### config.mk
export PLATFORM = ihp-sg13g2
export DESIGN_NAME = tmp_result_accum
export DESIGN_NICKNAME = d
export VERILOG_FILES = /design/src/rtl/tmp_pkg.sv /design/src/rtl/tmp_evt_counter.sv /design/src/rtl/tmp_result_accum.sv
export SDC_FILE = /design/constraint.sdc
export NUM_CORES = 1
export LEC_CHECK = 0
export CAP_MARGIN = 20
export CORE_MARGIN = 22
export CORE_UTILIZATION = 34
export CTS_CLUSTER_DIAMETER = 150
export DETAILED_ROUTE_END_ITERATION = 8
export DONT_BUFFER_PORTS = 1
export GPL_TIMING_DRIVEN = 0
export PLACE_DENSITY_LB_ADDON = 0.3
export SLEW_MARGIN = 5
export SYNTH_ARGS = -nofsm -noshare
export SYNTH_HDL_FRONTEND = slang
export SYNTH_SLANG_ARGS = --single-unit
### constraint.sdc
create_clock -name clk -period 4.7 [get_ports clk]
set_clock_uncertainty 0.05 [all_clocks]
set_input_delay 0 -clock clk [delete_from_list [all_inputs] [get_ports clk]]
set_output_delay 0 -clock clk [all_outputs]
set_load 0.03 [all_outputs]
### src/rtl/tmp_pkg.sv
// tmp_pkg: shared widths, FSM states and saturation helper for the temperature result path
package tmp_pkg;
   localparam int TMP_CNT_W       = 8;
   localparam int TMP_FRAMES_LOG2 = 3;
   localparam int TMP_OUT_W       = 10;
   typedef enum logic [1:0] {IDLE = 2'd0, COUNT = 2'd1, ACCUM = 2'd2, DONE = 2'd3} tmp_state_e;
   function automatic logic signed [31:0] sat_s(input logic signed [31:0] v, input int w);
      logic signed [31:0] hi;
      logic signed [31:0] lo;
      hi = (32'sd1 <<< (w - 1)) - 32'sd1;
      lo = -(32'sd1 <<< (w - 1));
      return v > hi ? hi : v < lo ? lo : v;
   endfunction
endpackage

### src/rtl/tmp_evt_counter.sv
// tmp_evt_counter: saturating event counter with clear and restart-at-0/1 load
module tmp_evt_counter #(
   parameter int CNT_W = 8
) (
   input  logic             clk,
   input  logic             reset_n,
   input  logic             clr,
   input  logic             ld,
   input  logic             inc,
   output logic [CNT_W-1:0] cnt
);
   // clr wins; ld restarts so an event in the load cycle counts toward the new frame
   always_ff @(posedge clk or negedge reset_n)
      if (!reset_n) cnt <= '0;
      else if (clr) cnt <= '0;
      else if (ld) cnt <= CNT_W'(inc);
      else if (inc && !(&cnt)) cnt <= cnt + 1'b1;
endmodule

### src/rtl/tmp_result_accum.sv
// tmp_result_accum: per-frame sink/source delta, 2^FRAMES_LOG2 averaging and valid/ready result
module tmp_result_accum
   import tmp_pkg::*;
#(
   parameter int CNT_W       = TMP_CNT_W,
   parameter int FRAMES_LOG2 = TMP_FRAMES_LOG2,
   parameter int OUT_W       = TMP_OUT_W
) (
   input  logic                    clk,
   input  logic                    reset_n,
   input  logic                    enable,
   input  logic                    setup_done,
   input  logic                    snk_evt,
   input  logic                    src_evt,
   input  logic                    frame_done,
   output logic signed [OUT_W-1:0] data,
   output logic                    valid,
   input  logic                    ready,
   output logic                    overrun,
   output logic                    busy
);
   localparam int ACC_W = CNT_W + 1 + FRAMES_LOG2;
   tmp_state_e state, state_nx;
   logic [CNT_W-1:0] snk_cnt, src_cnt;
   logic [FRAMES_LOG2-1:0] frame_idx;
   logic signed [ACC_W-1:0] acc, acc_sh;
   logic signed [CNT_W:0] delta;
   logic go, cnt_clr, cnt_ld, cnt_en, load, enable_q;
   assign go      = enable && setup_done;
   assign cnt_clr = !enable || state == IDLE || (state == COUNT && !setup_done);
   assign cnt_ld  = state == ACCUM;
   assign cnt_en  = state != IDLE;
   assign load    = state == DONE && enable;
   assign delta   = $signed({1'b0, snk_cnt}) - $signed({1'b0, src_cnt});
   assign acc_sh  = acc >>> FRAMES_LOG2;
   assign busy    = state == COUNT || state == ACCUM;
   tmp_evt_counter #(.CNT_W(CNT_W)) u_snk (
      .clk(clk), .reset_n(reset_n), .clr(cnt_clr), .ld(cnt_ld), .inc(snk_evt && cnt_en), .cnt(snk_cnt)
   );
   tmp_evt_counter #(.CNT_W(CNT_W)) u_src (
      .clk(clk), .reset_n(reset_n), .clr(cnt_clr), .ld(cnt_ld), .inc(src_evt && cnt_en), .cnt(src_cnt)
   );
   // next state: enable low aborts from anywhere, a setup_done drop discards the open frame
   always_comb
      state_nx = !enable ? IDLE :
                 state == IDLE  ? (go ? COUNT : IDLE) :
                 state == COUNT ? (!setup_done ? IDLE : frame_done ? ACCUM : COUNT) :
                 state == ACCUM ? (&frame_idx ? DONE : COUNT) :
                 (go ? COUNT : IDLE);
   // FSM, frame accumulator and frame index
   always_ff @(posedge clk or negedge reset_n)
      if (!reset_n) begin
         state     <= IDLE;
         acc       <= '0;
         frame_idx <= '0;
      end else begin
         state <= state_nx;
         if (!enable || state == DONE) begin
            acc       <= '0;
            frame_idx <= '0;
         end else if (state == ACCUM) begin
            acc       <= acc + ACC_W'(delta);
            frame_idx <= frame_idx + 1'b1;
         end
      end
   // one-deep result register with sticky overrun, cleared on an enable rising edge
   always_ff @(posedge clk or negedge reset_n)
      if (!reset_n) begin
         data     <= '0;
         valid    <= 1'b0;
         overrun  <= 1'b0;
         enable_q <= 1'b0;
      end else begin
         enable_q <= enable;
         if (load) begin
            data  <= OUT_W'(sat_s(32'(acc_sh), OUT_W));
            valid <= 1'b1;
         end else if (valid && ready) valid <= 1'b0;
         if (enable && !enable_q) overrun <= 1'b0;
         else if (load && valid && !ready) overrun <= 1'b1;
      end
endmodule

### ihp-sg13g2_excerpts/config.mk
# Excerpt of ihp-sg13g2/config.mk
# The design's config.mk overrides what is set with ?=.
export DONT_USE_CELLS += \
sg13g2_lgcp_1 \
sg13g2_sighold \
sg13g2_slgcp_1 \
sg13g2_dfrbp_2
export IO_PLACER_V ?= Metal2
export IO_PLACER_H ?= Metal3
export MIN_ROUTING_LAYER    ?= Metal2
export MAX_ROUTING_LAYER    ?= Metal5
### ihp-sg13g2_excerpts/tech.lef
# Excerpt of ihp-sg13g2/lef/sg13g2_tech.lef
LAYER Metal1
  TYPE ROUTING ;
  DIRECTION HORIZONTAL ;
  PITCH 0.42 ;
  WIDTH 0.16 ;
END Metal1
LAYER Metal2
  TYPE ROUTING ;
  DIRECTION VERTICAL ;
  PITCH 0.48 ;
  WIDTH 0.20 ;
END Metal2
LAYER Metal3
  TYPE ROUTING ;
  DIRECTION HORIZONTAL ;
  PITCH 0.42 ;
  WIDTH 0.20 ;
END Metal3
LAYER Metal4
  TYPE ROUTING ;
  DIRECTION VERTICAL ;
  PITCH 0.48 ;
  WIDTH 0.20 ;
END Metal4
LAYER Metal5
  TYPE ROUTING ;
  DIRECTION HORIZONTAL ;
  PITCH 0.42 ;
  WIDTH 0.20 ;
END Metal5
# Excerpt of ihp-sg13g2/lef/sg13g2_stdcell.lef
SITE CoreSite
  CLASS CORE ;
  SIZE 0.48 BY 3.78 ;
END CoreSite
### ihp-sg13g2_excerpts/setRC.tcl
# Excerpt of ihp-sg13g2/setRC.tcl
# kohm/um and pF/um, for estimates until the routed wires are extracted.
set_layer_rc -layer Metal2 -resistance 2.53519E-03 -capacitance 1.69121E-04
set_layer_rc -layer Metal3 -resistance 1.54329E-03 -capacitance 1.82832E-04
set_layer_rc -layer Metal4 -resistance 6.31424E-04 -capacitance 1.66454E-04
set_layer_rc -layer Metal5 -resistance 6.84051E-04 -capacitance 8.57431E-05
set_wire_rc -signal -resistance 2.07259E-03 -capacitance 1.73072E-04
set_wire_rc -clock -resistance 2.48603E-03 -capacitance 1.44812E-04
### ihp-sg13g2_excerpts/cells.lib
/* Parts of the Liberty data used for synthesis and timing (excerpt, values as in the source). It
   holds, for a selection of cell families, the type with the most total area after synthesis of the
   first run. Some cells of the worst setup path after synthesis of the first run are included. Some
   of that path's arcs have their delay table, with only the index points near the path's slews and
   loads. Where several tables fit an arc's edges, the slowest sets its delay; tables that set no
   delay on this path are left out. Further tables are examples, with their first few index points
   only. Other cells, attributes and tables are omitted. */
/* ihp-sg13g2/lib/sg13g2_stdcell_typ_1p20V_25C.lib */
library (sg13g2_stdcell_typ_1p20V_25C) {
  delay_model : table_lookup;
  capacitive_load_unit (1,pf);
  leakage_power_unit : "1pW";
  time_unit : "1ns";
  voltage_unit : "1V";
  nom_temperature : 25;
  nom_voltage : 1.2;
  operating_conditions (sg13g2_stdcell_typ_1p20V_25C) {
    process : 1;
    temperature : 25;
    voltage : 1.2;
  }
  lu_table_template (TIMING_DELAY_7x7ds1) {
    variable_1 : input_net_transition;
    variable_2 : total_output_net_capacitance;
  }
  power_lut_template (passive_POWER_7x1ds1) {
    variable_1 : input_transition_time;
  }
  cell (sg13g2_a21o_1) {
    area : 12.7008;
    pin (X) {
      direction : "output";
      function : "((A1*A2)+B1)";
      max_capacitance : 0.3;
      timing () {
        related_pin : "A2";
        timing_sense : positive_unate;
        timing_type : combinational;
        when : "!B1";
        cell_fall (TIMING_DELAY_7x7ds1) {
          index_1 ("0.0186, 0.0966");
          index_2 ("0.001, 0.0234");
          values ( \
            "0.100553, 0.165033", \
            "0.131804, 0.196942" \
          );
        }
      }
    }
    pin (A1) {
      direction : "input";
      capacitance : 0.00271758;
    }
    pin (A2) {
      direction : "input";
      capacitance : 0.00280734;
    }
    pin (B1) {
      direction : "input";
      capacitance : 0.00263163;
    }
  }
  cell (sg13g2_dfrbpq_1) {
    area : 48.9888;
    cell_leakage_power : 510.516;
    pin (Q) {
      direction : "output";
      function : "IQ";
      max_capacitance : 0.3;
      timing () {
        related_pin : "CLK";
        timing_sense : non_unate;
        timing_type : rising_edge;
        cell_fall (TIMING_DELAY_7x7ds1) {
          index_1 ("0.0186, 0.0966, 0.174");
          index_2 ("0.001, 0.0234");
          values ( \
            "0.154285, 0.209118", \
            "0.191894, 0.246853", \
            "0.217177, 0.272107" \
          );
        }
      }
    }
    pin (CLK) {
      direction : "input";
      capacitance : 0.00276968;
      internal_power () {
        rise_power (passive_POWER_7x1ds1) {
          index_1 ("0.0186, 0.0966, 0.174");
          values ( \
            "0.0110468, 0.0106605, 0.0106869" \
          );
        }
      }
    }
    pin (D) {
      direction : "input";
      capacitance : 0.00141962;
    }
    pin (RESET_B) {
      direction : "input";
      capacitance : 0.00508666;
    }
    ff (IQ,IQN) {
      clear : "RESET_B'";
      clocked_on : "CLK";
      next_state : "D";
    }
  }
  cell (sg13g2_mux2_1) {
    area : 18.144;
    pin (X) {
      direction : "output";
      function : "(!S*A0)+(S*A1)";
      max_capacitance : 0.3;
      timing () {
        related_pin : "S";
        timing_sense : negative_unate;
        timing_type : combinational;
        when : "(A0 * !A1)";
        cell_fall (TIMING_DELAY_7x7ds1) {
          index_1 ("0.0966, 0.174, 0.3294");
          index_2 ("0.001, 0.0234");
          values ( \
            "0.171992, 0.237997", \
            "0.193266, 0.259153", \
            "0.223782, 0.289763" \
          );
        }
      }
    }
    pin (A0) {
      direction : "input";
      capacitance : 0.00278055;
    }
    pin (A1) {
      direction : "input";
      capacitance : 0.00288461;
    }
    pin (S) {
      direction : "input";
      capacitance : 0.00505031;
    }
  }
  cell (sg13g2_nand2_1) {
    area : 7.2576;
    cell_leakage_power : 81.2456;
    pin (Y) {
      direction : "output";
      function : "!(A*B)";
      max_capacitance : 0.3;
    }
    pin (A) {
      direction : "input";
      capacitance : 0.00288593;
    }
    pin (B) {
      direction : "input";
      capacitance : 0.00297812;
    }
  }
  cell (sg13g2_nand2b_2) {
    area : 14.5152;
    pin (Y) {
      direction : "output";
      function : "!(!A_N*B)";
      max_capacitance : 0.6;
      timing () {
        related_pin : "A_N";
        timing_sense : positive_unate;
        timing_type : combinational;
        cell_fall (TIMING_DELAY_7x7ds1) {
          index_1 ("0.0186, 0.0966");
          index_2 ("0.001, 0.0468, 0.078");
          values ( \
            "0.0842136, 0.188233, 0.254974", \
            "0.122387, 0.226631, 0.293458" \
          );
        }
      }
    }
    pin (A_N) {
      direction : "input";
      capacitance : 0.00219968;
    }
    pin (B) {
      direction : "input";
      capacitance : 0.00561566;
    }
  }
  cell (sg13g2_nor2_1) {
    area : 7.2576;
    cell_leakage_power : 82.9235;
    pin (Y) {
      direction : "output";
      function : "!(A+B)";
      max_capacitance : 0.3;
    }
    pin (A) {
      direction : "input";
      capacitance : 0.00304068;
    }
    pin (B) {
      direction : "input";
      capacitance : 0.00291906;
    }
  }
  cell (sg13g2_nor4_2) {
    area : 21.7728;
    pin (Y) {
      direction : "output";
      function : "!(A+B+C+D)";
      max_capacitance : 0.6;
      timing () {
        related_pin : "C";
        timing_sense : negative_unate;
        timing_type : combinational;
        cell_fall (TIMING_DELAY_7x7ds1) {
          index_1 ("0.0966, 0.174, 0.3294");
          index_2 ("0.001, 0.0468");
          values ( \
            "0.0563988, 0.127426", \
            "0.0725338, 0.163737", \
            "0.0937531, 0.218597" \
          );
        }
      }
    }
    pin (A) {
      direction : "input";
      capacitance : 0.00575888;
    }
    pin (B) {
      direction : "input";
      capacitance : 0.00571716;
    }
    pin (C) {
      direction : "input";
      capacitance : 0.00567206;
    }
    pin (D) {
      direction : "input";
      capacitance : 0.00553397;
    }
  }
  cell (sg13g2_o21ai_1) {
    area : 9.072;
    cell_leakage_power : 126.64;
    pin (Y) {
      direction : "output";
      function : "!((A1+A2)*B1)";
      max_capacitance : 0.3;
      timing () {
        related_pin : "A2";
        timing_sense : negative_unate;
        timing_type : combinational;
        cell_fall (TIMING_DELAY_7x7ds1) {
          index_1 ("0.0966, 0.174, 0.3294");
          index_2 ("0.001, 0.0234, 0.039");
          values ( \
            "0.0625656, 0.168741, 0.233757", \
            "0.0752713, 0.197652, 0.26575", \
            "0.0903018, 0.244209, 0.320506" \
          );
        }
      }
    }
    pin (A1) {
      direction : "input";
      capacitance : 0.00337155;
    }
    pin (A2) {
      direction : "input";
      capacitance : 0.0033406;
    }
    pin (B1) {
      direction : "input";
      capacitance : 0.00320963;
    }
  }
  cell (sg13g2_xnor2_1) {
    area : 14.5152;
    cell_leakage_power : 194.767;
    pin (Y) {
      direction : "output";
      function : "!(A^B)";
      max_capacitance : 0.3;
      timing () {
        related_pin : "B";
        timing_sense : non_unate;
        timing_type : combinational;
        cell_fall (TIMING_DELAY_7x7ds1) {
          index_1 ("0.0186, 0.0966");
          index_2 ("0.001, 0.0234, 0.039");
          values ( \
            "0.0417193, 0.137047, 0.201079", \
            "0.0675306, 0.173567, 0.238452" \
          );
        }
      }
    }
    pin (A) {
      direction : "input";
      capacitance : 0.00562179;
    }
    pin (B) {
      direction : "input";
      capacitance : 0.00508831;
    }
  }
}
Use of the excerpt's cells after synthesis of the first run
{"lib_cell": "dfrbpq_1", "count": 45, "area_um2": 2204.5}
{"lib_cell": "nor2_1", "count": 39, "area_um2": 283.0}
{"lib_cell": "o21ai_1", "count": 30, "area_um2": 272.2}
{"lib_cell": "xnor2_1", "count": 17, "area_um2": 246.8}
{"lib_cell": "nand2_1", "count": 32, "area_um2": 232.2}
{"lib_cell": "mux2_1", "count": 9, "area_um2": 163.3}
{"lib_cell": "a21o_1", "count": 10, "area_um2": 127.0}
{"lib_cell": "nor4_2", "count": 2, "area_um2": 43.5}
{"lib_cell": "nand2b_2", "count": 1, "area_um2": 14.5}
{"lib_cell": "other types (28)", "count": 168, "area_um2": 1730.7}
{"lib_cell": "all cells", "count": 353, "area_um2": 5317.7}

Slew, load and delay along the worst setup path after synthesis of the first run
OpenSTA, ideal clock, no wires.
{"block": "synth_launch", "path_kind": "register -> register", "launch_clock_arrival_ns": 0.0000}
{"lib_cell": "dfrbpq_1", "pins": "CLK -> Q", "edge_in_out": "rise -> fall", "input_slew_ns": 0.0000, "load_pF": 0.0168, "arc_delay_ns": 0.1839, "t_out_ns": 0.1839}
{"lib_cell": "buf_16", "pins": "A -> X", "edge_in_out": "fall -> fall", "input_slew_ns": 0.0597, "load_pF": 0.0299, "arc_delay_ns": 0.0878, "t_out_ns": 0.2717}
{"lib_cell": "nand2b_2", "pins": "A_N -> Y", "edge_in_out": "fall -> fall", "input_slew_ns": 0.0230, "load_pF": 0.0182, "arc_delay_ns": 0.1253, "t_out_ns": 0.3970}
{"lib_cell": "a221oi_1", "pins": "B1 -> Y", "edge_in_out": "fall -> rise", "input_slew_ns": 0.0786, "load_pF": 0.0090, "arc_delay_ns": 0.1881, "t_out_ns": 0.5851}
{"lib_cell": "nor4_1", "pins": "C -> Y", "edge_in_out": "rise -> fall", "input_slew_ns": 0.1800, "load_pF": 0.0089, "arc_delay_ns": 0.1084, "t_out_ns": 0.6936}
{"lib_cell": "nor4_2", "pins": "A -> Y", "edge_in_out": "fall -> rise", "input_slew_ns": 0.0722, "load_pF": 0.0095, "arc_delay_ns": 0.1798, "t_out_ns": 0.8733}
{"lib_cell": "o21ai_1", "pins": "A2 -> Y", "edge_in_out": "rise -> fall", "input_slew_ns": 0.1426, "load_pF": 0.0061, "arc_delay_ns": 0.0966, "t_out_ns": 0.9699}
{"lib_cell": "a21oi_1", "pins": "A2 -> Y", "edge_in_out": "fall -> rise", "input_slew_ns": 0.0659, "load_pF": 0.0051, "arc_delay_ns": 0.0967, "t_out_ns": 1.0667}
{"lib_cell": "xnor2_1", "pins": "B -> Y", "edge_in_out": "rise -> fall", "input_slew_ns": 0.0737, "load_pF": 0.0198, "arc_delay_ns": 0.1461, "t_out_ns": 1.2128}
{"lib_cell": "nor2_1", "pins": "B -> Y", "edge_in_out": "fall -> rise", "input_slew_ns": 0.1344, "load_pF": 0.0139, "arc_delay_ns": 0.1540, "t_out_ns": 1.3668}
{"lib_cell": "nor4_2", "pins": "C -> Y", "edge_in_out": "rise -> fall", "input_slew_ns": 0.1454, "load_pF": 0.0030, "arc_delay_ns": 0.0703, "t_out_ns": 1.4370}
{"lib_cell": "nor4_1", "pins": "A -> Y", "edge_in_out": "fall -> rise", "input_slew_ns": 0.0426, "load_pF": 0.0051, "arc_delay_ns": 0.1725, "t_out_ns": 1.6095}
{"lib_cell": "mux2_1", "pins": "S -> X", "edge_in_out": "rise -> fall", "input_slew_ns": 0.1528, "load_pF": 0.0028, "arc_delay_ns": 0.1926, "t_out_ns": 1.8021}
{"lib_cell": "a21o_1", "pins": "A2 -> X", "edge_in_out": "fall -> fall", "input_slew_ns": 0.0354, "load_pF": 0.0014, "arc_delay_ns": 0.1085, "t_out_ns": 1.9107}
{"block": "synth_capture", "t_arrival_ns": 1.9107, "t_required_ns": 4.5311, "slack_ns": 2.6205}

==> results of run 1 <==
## through the flow
stage          hold slack [ns]  power, mW  instances  area (um^2)  util (%)
3_5_place_dp           -0.0132      0.559        365         5410      35.8
5_1_grt                  0.153      0.749        392         5730      38.0
3_3_place_gp           -0.0133      0.557        353         5320      35.2
6_report                 0.169      0.728        392         5730      38.0
4_1_cts                  0.156      0.731        385         5680      37.6
2_1_floorplan          -0.0178      0.552        353         5320         -
## routing by layer
layer   up-vias  GRT usage, %  wire length (um)
Metal3       21          7.55              4400
Metal2     1178          11.6              5380
Metal1     1346             -                 -
Metal4        0             0                84
Metal5        -             0                 0
## worst max-delay path, cell delays in order (launching register included)
cell and delay (ns):
dfrbpq_1 0.23, buf_16 0.09, buf_1 0.15, nand2b_2 0.17
a221oi_1 0.13, nor4_1 0.25, nor4_2 0.12, nor3_1 0.14
nor2_1 0.06, o21ai_1 0.32, or3_1 0.18, nor4_2 0.04
nor4_1 0.19, mux2_1 0.20, a21o_1 0.11
## state kept, by name (all words and copies together) (netlist names)
name / cells
acc: 12
overrun: 1
enable_q: 1
state: 2
data: 9
u_src.cnt: 8
frame_idx: 3
u_snk.cnt: 8
valid: 1
## how the worst min path moves through the flow
stage | start | endpoint | slack, ns | cells after the start
3_3_place_gp | enable | enable_q | -0.01 | 0
6_report | ready | valid | 0.17 | 2
2_1_floorplan | enable | enable_q | -0.02 | 0
3_5_place_dp | enable | enable_q | -0.01 | 0
5_1_grt | ready | valid | 0.15 | 2
4_1_cts | ready | valid | 0.16 | 2
## area by class of cell
type                       count  area [um^2]
multi-input combinational    273         2800
inverter                      22          122
sequential                    45         2200
clock buffer                   9          131
fill                         965         9360
clock inverter                 3         16.3
buffer                        13          196
timing repair buffer          27          269
## power groups by stage
| stage | combinational [mW] | sequential (mW) | clock [mW] |
|---|---|---|---|
| 4_1_cts | 0.0377 | 0.525 | 0.168 |
| 6_report | 0.0391 | 0.524 | 0.164 |
| 3_3_place_gp | 0.0252 | 0.532 | 0 |
| 2_1_floorplan | 0.0202 | 0.531 | 0 |
| 5_1_grt | 0.0431 | 0.524 | 0.182 |
| 3_5_place_dp | 0.0268 | 0.532 | 0 |
## cell usage in the layout (no fill, tap or decap), types with 8 or more instances in the layout
| cell | count |
|---|---|
| buf_1 | 27 |
| xnor2_1 | 17 |
| dlygate4sd3_1 | 8 |
| mux2_1 | 9 |
| a21o_1 | 10 |
| nand2_1 | 32 |
| o21ai_1 | 30 |
| nor3_1 | 18 |
| a21oi_1 | 19 |
| nand3_1 | 11 |
| buf_4 | 10 |
| nor4_1 | 9 |
| dfrbpq_1 | 45 |
| inv_1 | 24 |
| nor2b_1 | 9 |
| and2_1 | 8 |
| nor2_1 | 39 |
## timing repair
| action | in CTS | in global routing |
|---|---|---|
| hold buffers | 8 | 0 |
| endpoints found under the hold margin | 63 | 0 |
| setup buffers | 0 | 0 |
## kinds of logic after synthesis
family          Yosys count  share of synthesized area, %
simple gates            166                          28.6
compound gates           74                          14.4
flops                    45                          41.5
buf+inv                  35                          5.97
xor+xnor                 24                          6.55
mux                       9                          3.07
==> results.txt, run 1 <==
most numerous cell in the Yosys netlist = dfrbpq_1
Seq pwr share = 72.0%
synthesized area per cell = 15.1 um^2
Tot GR Track Use = 4.68%
routed vias = 2545
WP data arrival = 2.64 ns
Pre-antenna DRT Iters = 4
type of the most critical hold path = in2reg
Comb pwr share = 5.4%
number of diodes = 0
clock sinks = 45
status = completed
crit path from = u_snk.cnt[0]
Synth Instances = 353
power per cell area = 127 nW/um^2
largest net degree at the start of global routing = 46
worst-path fanout max = 8
clock slew at reported path FFs = 0.05 ns
DRC Markers = 0
largest area contributor in the synthesized netlist = dfrbpq_1
Net Count, Synth = 361
Well Taps = 0
die span in y = 169 um
via-per-instance ratio = 6.49
TNS Setup = 0 ns
worst r2r dst = acc[10]
CTS Root Cell = buf_4
share of layout cells above drive strength 1 = 5.87%
min Tclk post-route = 2.56 ns
I/O pin count = 21
switching power = 0.120 mW
GPL Wtd Cong = 0.470
Yosys reg bits = 45
drt wl/cell = 25.2 um
reg-to-reg slack, setup = 2.14 ns
leakage = 607 nW
max-cap check violation count = 0
drt initial violations = 131
WS Path Type = reg2reg
DRT Wirelength = 9860 um
setup slack after layout = 2.14 ns
Top FF cell, synth = dfrbpq_1
TritonCTS Buffers = 9
Slew Viols, Final = 0
Final HPWL DP = 7170 um
antenna violations before repair = 0
top cell type's share of synthesized area = 41.5%
Syn Std Cell Area = 5320 um^2
clk buf depth = 2
Clock power frac = 22.6%
synth cell count leaders = 45 x dfrbpq_1, 39 x nor2_1, 32 x nand2_1
worst-skew pair later-pin latency = 0.24 ns
P_int = 0.608 mW
CORE AREA = 15100 um^2
cts repair resizes = 0
width of the die = 169 um
Net Sw Frac = 16.5%
endpoints failing setup = 0
Tcrit/Tclk final = 54.4%
Routed Antenna Nets = 0
num rows = 32
ranking of synthesized cells by area = dfrbpq_1 41%, nor2_1 5.3%, o21ai_1 5.1%
unrepaired setup endpoints after global routing = no
synth warn = 1
total gr overflow = 0
startpoint types = flop
R2R Path Start = u_snk.cnt[0]
TritonCTS clock tree = built
Initial Utilization = 35.2%
max-fanout violation count = 0
Die ar. = 28600 um^2
crit end category = flop
CTS HTree Levels = 3
final hold violation count = 0
first-pass GRT wire length = 15500 um
worst-margin pin slew = 0.379 ns
sequential area share after synthesis = 41.5%
Port-buffer cells = 0
DP Worst Slack = 2.19 ns
vias in the first global route = 2505
Max IR drop VDD = 1180 uV
R2R cell count = 14
synth-to-layout area growth = 7.81%
Slew headroom = 84.9%
Synth cell types = 37
Worst Setup EP = acc[10]
f_max = 391 MHz
nets = 399
CP Data Required Time = 4.78 ns
Note: power is estimated with default switching activity, not from simulation.
==> inputs of run 2 (changes only) <==
==> constraint.sdc (replaced) <==
create_clock -name clk -period 2.62 [get_ports clk]
set_clock_uncertainty 0.05 [all_clocks]
set_input_delay 0 -clock clk [delete_from_list [all_inputs] [get_ports clk]]
set_output_delay 0 -clock clk [all_outputs]
set_load 0.03 [all_outputs]
==> run 2 against run 1 <==
Largest power group unchanged. Global-route usage unchanged. Utilization rose by 0.44 points. Critical path type unchanged. Critical endpoint unchanged. Die area is the same. Non-clock buffer count increased by 3.
==> results.txt, run 2 (synthesis gave the netlist of run 1 again) <==
status = completed (unchanged)
WP data arrival = 2.60 ns (was 2.64 ns)
nets = 402 (was 399)
Die ar. = 28600 um^2 (unchanged)
DRT Wirelength = 10000 um (was 9860 um)
worst-path cell chain = buf_16 > buf_1 > nand2b_2 > a221oi_1 > buf_2 > nor4_2 > nor3_1 > xnor2_1 > nor2_1 > or3_1 > a21oi_2 > nor4_2 > nor4_1 > mux2_1 > a21o_1 (was buf_16 > buf_1 > nand2b_2 > a221oi_1 > nor4_1 > nor4_2 > nor3_1 > nor2_1 > o21ai_1 > or3_1 > nor4_2 > nor4_1 > mux2_1 > a21o_1)
type of the most critical hold path = in2reg (unchanged)
CP most frequent cell = nor4_2
die span in y = 169 um (unchanged)
Routed Antenna Nets = 0 (unchanged)
max reg flops = 12 (unchanged)
CP Data Required Time = 2.70 ns (was 4.78 ns)
Slowest cell on crit path = dfrbpq_1 (was o21ai_1)
vias in the first global route = 2505 (unchanged)
Well Taps = 0 (unchanged)
max-fanout violation count = 0 (unchanged)
power per cell area = 225 nW/um^2 (was 127 nW/um^2)
DRC Markers = 0 (unchanged)
Pre-antenna DRT Iters = 4 (unchanged)
max-cap check violation count = 0 (unchanged)
via-per-instance ratio = 6.57 (was 6.49)
clock slew at reported path FFs = 0.05 ns (about the same)
Tot GR Track Use = 4.68% (unchanged)
crit end category = flop (unchanged)
share of layout cells above drive strength 1 = 7.34% (was 5.87%)
Slew Viols, Final = 0 (unchanged)
Inst Count DP = 365 (unchanged)
width of the die = 169 um (unchanged)
Port-buffer cells = 0 (unchanged)
drt wl/cell = 25.3 um (was 25.2 um)
most frequent cells in the layout = 45 x dfrbpq_1, 38 x nor2_1, 32 x nand2_1 (was 45 x dfrbpq_1, 39 x nor2_1, 32 x nand2_1)
worst-path fanout max = 8 (unchanged)
Storage cell area = 2200 um^2 (unchanged)
Max IR drop VDD = 2060 uV (was 1180 uV)
TritonCTS Buffers = 9 (unchanged)
startpoint types = flop (unchanged)
number of diodes = 0 (unchanged)
CTS Root Cell = buf_4 (unchanged)
Top Registers = acc x12, data x9 (unchanged)
final cell count without fillers = 395 (was 392)
Slew headroom = 86.0% (was 84.9%)
CORE AREA = 15100 um^2 (unchanged)
clk buf depth = 2 (unchanged)
total gr overflow = 0 (unchanged)
WS Path Type = reg2reg (unchanged)
clock sinks = 45 (unchanged)
crit-path max cell delay = 0.21 ns (was 0.32 ns)
worst-margin pin slew = 0.350 ns (was 0.379 ns)
num rows = 32 (unchanged)
synth-to-layout area growth = 9.08% (was 7.81%)
Initial Utilization = 35.2% (unchanged)
leakage = 603 nW (was 607 nW)
most flop-heavy register = acc (unchanged)
min Tclk post-route = 2.52 ns (was 2.56 ns)
final hold violation count = 0 (unchanged)
GPL Wtd Cong = 0.470 (unchanged)
f_max = 397 MHz (was 391 MHz)
worst-skew pair later-pin latency = 0.23 ns (was 0.24 ns)
drt initial violations = 150 (was 131)
Final HPWL DP = 7170 um (unchanged)
first-pass GRT wire length = 15500 um (unchanged)
TritonCTS clock tree = built (unchanged)
commonest non-fill, non-tap cell in the layout = dfrbpq_1 (unchanged)
footprint of the multi-input gates = 2840 um^2 (was 2800 um^2)
Tcrit/Tclk final = 96.2% (was 54.4%)
antenna violations before repair = 0 (unchanged)
Filler cells = 963 (was 965)
CTS HTree Levels = 3 (unchanged)
routed vias = 2596 (was 2545)
I/O pin count = 21 (unchanged)
endpoints failing setup = 0 (unchanged)
Total Power = 1.30 mW (was 0.728 mW)
largest net degree at the start of global routing = 46 (unchanged)
[run 2: cell count changes in the layout (fill, tap and decap cells not counted)]
cell / before / now
nor2_2: 0 / 1
nor2_1: 39 / 38
nor4_2: 2 / 5
nor4_1: 9 / 6
buf_1: 27 / 29
nor3_2: 1 / 2
nor3_1: 18 / 17
buf_2: 1 / 2
[run 2: path summary, 6_finish.rpt]
| kind | start | endpoint | slack (ns) | cells after the start |
|---|---|---|---|---|
| min in group asynchronous | reset_n | u_src.cnt[6] | 0.40 | 2 |
| worst max register to register | u_snk.cnt[0] | acc[10] | 0.1 | 15 |
| worst min register to register | enable_q | overrun | 0.23 | 2 |
| max in group asynchronous | reset_n | data[1] | 1.72 | 3 |
| worst min-delay path | ready | valid | 0.17 | 2 |
| worst max-delay path | u_snk.cnt[0] | acc[10] | 0.1 | 15 |
[run 2: stage by stage]
stage,setup slack [ns],hold slack [ns],util [%],area [um^2],TNS [ns]
2_1_floorplan,0.540,-0.0178,-,5320,0
3_3_place_gp,0.300,-0.0133,35.2,5320,0
3_5_place_dp,0.108,-0.0132,35.8,5410,0
4_1_cts,0.0804,0.156,37.6,5680,0
5_1_grt,-0.0403,0.153,38.4,5800,-0.0639
6_report,0.0995,0.168,38.4,5800,0
[run 2: where the power goes]
group	total, mW	internal, mW	switching (mW)
Clock	0.292	0.130	0.161
Sequential	0.941	0.934	0.00649
Combinational	0.0715	0.0262	0.0452
[run 2: layer usage]
layer | wire length (um) | vias to the layer above | track usage, % | share of wire [%]
Metal2 | 5430 | 1216 | 11.6 | 54
Metal5 | 0 | - | 0 | 0
Metal1 | - | 1352 | - | -
Metal3 | 4480 | 28 | 7.55 | 45
Metal4 | 101 | 0 | 0 | 1.0
[run 2: what timing repair did]
item / 4_1_cts / 5_1_grt
hold endpoints to repair: 63 / 0
setup buffers: 0 / 3
hold buffers: 8 / 0
gates resized for setup: 0 / 5
setup endpoints to repair: 0 / 4
[run 2: layout make-up]
cell class              instances  share of cell area [%]
clock inverters                 3                   0.282
repair buffers                 30                    5.04
clock buffers                   9                    2.25
plain buffers                  13                    3.38
inverters                      22                    2.10
flip-flops and latches         45                    38.0
multi-input cells             273                    49.0
[run 2: critical path: cells and delay by family, from the launching register on]
| family | cells | cell delay (ns) |
|---|---|---|
| AO/OA/AOI/OAI | 3 | 0.46 |
| XOR/XNOR | 1 | 0.18 |
| buffers and inverters | 3 | 0.37 |
| flip-flops | 1 | 0.21 |
| multiplexers | 1 | 0.20 |
| AND/OR/NAND/NOR | 7 | 0.95 |
==> inputs of run 3 (changes only) <==
--- a/config.mk
+++ b/config.mk
@@ -6,7 +6,7 @@
 export NUM_CORES = 1
 export LEC_CHECK = 0
 export CAP_MARGIN = 20
-export CORE_MARGIN = 22
+export CORE_MARGIN = 20
 export CORE_UTILIZATION = 34
 export CTS_CLUSTER_DIAMETER = 150
 export DETAILED_ROUTE_END_ITERATION = 8
==> run 3 against run 2 <==
Design area rose by 0.47%. Register-to-register slack improved by 0.07 ns. Critical endpoint unchanged. Critical path type unchanged. Worst setup slack improved by 0.067 ns. Largest cell class unchanged. The run now ends with hold timing unresolved.
==> results.txt, run 3 (synthesis gave the netlist of run 1 again) <==
crit-path max cell delay = 0.25 ns (was 0.21 ns)
commonest non-fill, non-tap cell in the layout = dfrbpq_1 (unchanged)
status = finished with violations (was completed)
max-cap check violation count = 0 (unchanged)
failing checks = hold timing
Slew Viols, Final = 0 (unchanged)
Port-buffer cells = 0 (unchanged)
clock slew at reported path FFs = 0.05 ns (about the same)
CTS HTree Levels = 3 (unchanged)
share of layout cells above drive strength 1 = 7.02% (was 7.34%)
first-pass GRT wire length = 15800 um (was 15500 um)
clk buf depth = 2 (unchanged)
WS Path Type = reg2reg (unchanged)
endpoints failing setup = 0 (unchanged)
Slew headroom = 85.4% (was 86.0%)
worst-path cell chain = buf_16 > buf_2 > nand2b_2 > a221oi_1 > nor4_1 > nor4_2 > o21ai_1 > a21oi_1 > xnor2_1 > buf_1 > a221oi_1 > nor4_2 > mux2_1 > a21o_1 (was buf_16 > buf_1 > nand2b_2 > a221oi_1 > buf_2 > nor4_2 > nor3_1 > xnor2_1 > nor2_1 > or3_1 > a21oi_2 > nor4_2 > nor4_1 > mux2_1 > a21o_1)
post-layout util = 38.6% (was 38.4%)
Tcrit/Tclk final = 93.7% (was 96.2%)
TritonCTS Buffers = 9 (unchanged)
max-fanout violation count = 0 (unchanged)
width of the die = 165 um (was 169 um)
die span in y = 165 um (was 169 um)
Tot GR Track Use = 5.07% (was 4.68%)
I/O pin count = 21 (unchanged)
CP Data Required Time = 2.69 ns (was 2.70 ns)
CTS Root Cell = buf_4 (unchanged)
worst-margin pin slew = 0.367 ns (was 0.350 ns)
nets = 406 (was 402)
Placement Cell Area = 5410 um^2 (unchanged)
num rows = 32 (unchanged)
f_max = 408 MHz (was 397 MHz)
antenna violations before repair = 0 (unchanged)
synth-to-layout area growth = 9.59% (was 9.08%)
drt initial violations = 117 (was 150)
type of the most critical hold path = in2reg (unchanged)
R2R cell count = 14 (was 15)
Top delay family on crit path = compound AO/OA/AOI/OAI gates (was simple AND/OR/NAND/NOR gates)
Max IR drop VDD = 2540 uV (was 2060 uV)
clock sinks = 45 (unchanged)
Initial Utilization = 35.2% (unchanged)
worst-skew pair later-pin latency = 0.24 ns (was 0.23 ns)
worst r2r dst = acc[10] (unchanged)
Well Taps = 0 (unchanged)
crit end category = flop (unchanged)
routed vias = 2620 (was 2596)
R2R Path Start = u_snk.cnt[0] (unchanged)
number of diodes = 0 (unchanged)
total gr overflow = 0 (unchanged)
Design Area, Final = 5830 um^2 (was 5800 um^2)
max reg flops = 12 (unchanged)
DRC Markers = 0 (unchanged)
Buf/Inv on CP = 3 (unchanged)
startpoint types = flop (unchanged)
GPL Wtd Cong = 0.467 (was 0.470)
Routed Antenna Nets = 0 (unchanged)
TritonCTS clock tree = built (unchanged)
final hold violation count = 1 (was 0)
most flop-heavy register = acc (unchanged)
WP data arrival = 2.53 ns (was 2.60 ns)
worst hold path depth = 2 (unchanged)
drt wl/cell = 25.5 um (was 25.3 um)
most frequent cells in the layout = 45 x dfrbpq_1, 38 x nor2_1, 32 x buf_1, 32 x nand2_1, 30 x o21ai_1 (was 45 x dfrbpq_1, 38 x nor2_1, 32 x nand2_1)
hold path start = setup_done (was ready)
DRT Wirelength = 10200 um (was 10000 um)
Slowest cell on crit path = xnor2_1 (was dfrbpq_1)
power per cell area = 224 nW/um^2 (was 225 nW/um^2)
worst-path fanout max = 8 (unchanged)
leakage = 604 nW (was 603 nW)
via-per-instance ratio = 6.57 (about the same)
Top Registers = acc x12, data x9 (unchanged)
Hold Path Sink = u_snk.cnt[7] (was valid)
largest net degree at the start of global routing = 46 (unchanged)
Hold WS = -0.0162 ns (was 0.168 ns)
min Tclk post-route = 2.45 ns (was 2.52 ns)
Filler cells = 953 (was 963)
Die ar. = 27200 um^2 (was 28600 um^2)
CORE AREA = 15100 um^2 (unchanged)
Final HPWL DP = 7300 um (was 7170 um)
reg-to-reg slack, setup = 0.17 ns (was 0.1 ns)
Pre-antenna DRT Iters = 4 (unchanged)
vias in the first global route = 2543 (was 2505)
[run 3: changes by cell type in the layout (fill, tap and decap cells not counted), sizes merged]
cell,delta
dlygate4sd3,+1
buf,+3
[run 3: repair_timing]
item / 4_1_cts / 5_1_grt
hold endpoints to repair: 62 / 0
gates resized for setup: 0 / 5
setup endpoints to repair: 0 / 5
hold buffers: 9 / 0
setup buffers: 0 / 6
[run 3: layout make-up]
class | instances | area (um^2) | share of cell area (%)
Sequential cell | 45 | 2200 | 37.8
Multi-Input combinational cell | 273 | 2830 | 48.5
Clock inverter | 3 | 16.3 | 0.280
Buffer | 13 | 196 | 3.36
Inverter | 22 | 122 | 2.09
Clock buffer | 9 | 131 | 2.24
Timing Repair Buffer | 34 | 330 | 5.67
[run 3: how the worst max path moves through the flow]
stage	startpoint	slack, ns	to	cells past startpoint
2_1_floorplan	u_snk.cnt[0]	0.54	acc[10]	13
3_3_place_gp	u_snk.cnt[0]	0.30	acc[10]	13
3_5_place_dp	u_snk.cnt[0]	0.07	acc[10]	14
4_1_cts	u_snk.cnt[0]	0.04	acc[10]	14
5_1_grt	u_snk.cnt[0]	-0.009	acc[10]	14
6_report	u_snk.cnt[0]	0.17	acc[10]	14
[run 3: worst reg2reg max path, stage delays in order (launching register included)]
cell	delay, ns
dfrbpq_1	0.21
buf_16	0.09
buf_2	0.11
nand2b_2	0.16
a221oi_1	0.24
nor4_1	0.13
nor4_2	0.22
o21ai_1	0.12
a21oi_1	0.12
xnor2_1	0.25
buf_1	0.13
a221oi_1	0.09
nor4_2	0.13
mux2_1	0.19
a21o_1	0.12
[run 3: layer usage]
metal   global-route usage, %  vias to the layer above  wire length [um]
Metal5                      0                        -                 0
Metal2                   11.9                     1208              5260
Metal4                      0                        0               168
Metal1                      -                     1359                 -
Metal3                   8.72                       53              4750
[run 3: report_power, final]
group	internal (mW)	switching [mW]
combinational	0.0269	0.0449
sequential	0.934	0.00637
clock	0.130	0.163
[run 3: through the flow]
stage	hold WS, ns	TNS [ns]	instances	power [mW]	setup WS (ns)
floorplan	-0.0178	0	353	0.989	0.540
global placement	-0.0128	0	353	1.00	0.302
detailed placement	-0.0122	0	365	1.00	0.0658
CTS	0.000813	0	386	1.32	0.0393
global route	0.0131	-0.0101	399	1.35	-0.00878
finish	-0.0162	0	399	1.31	0.166
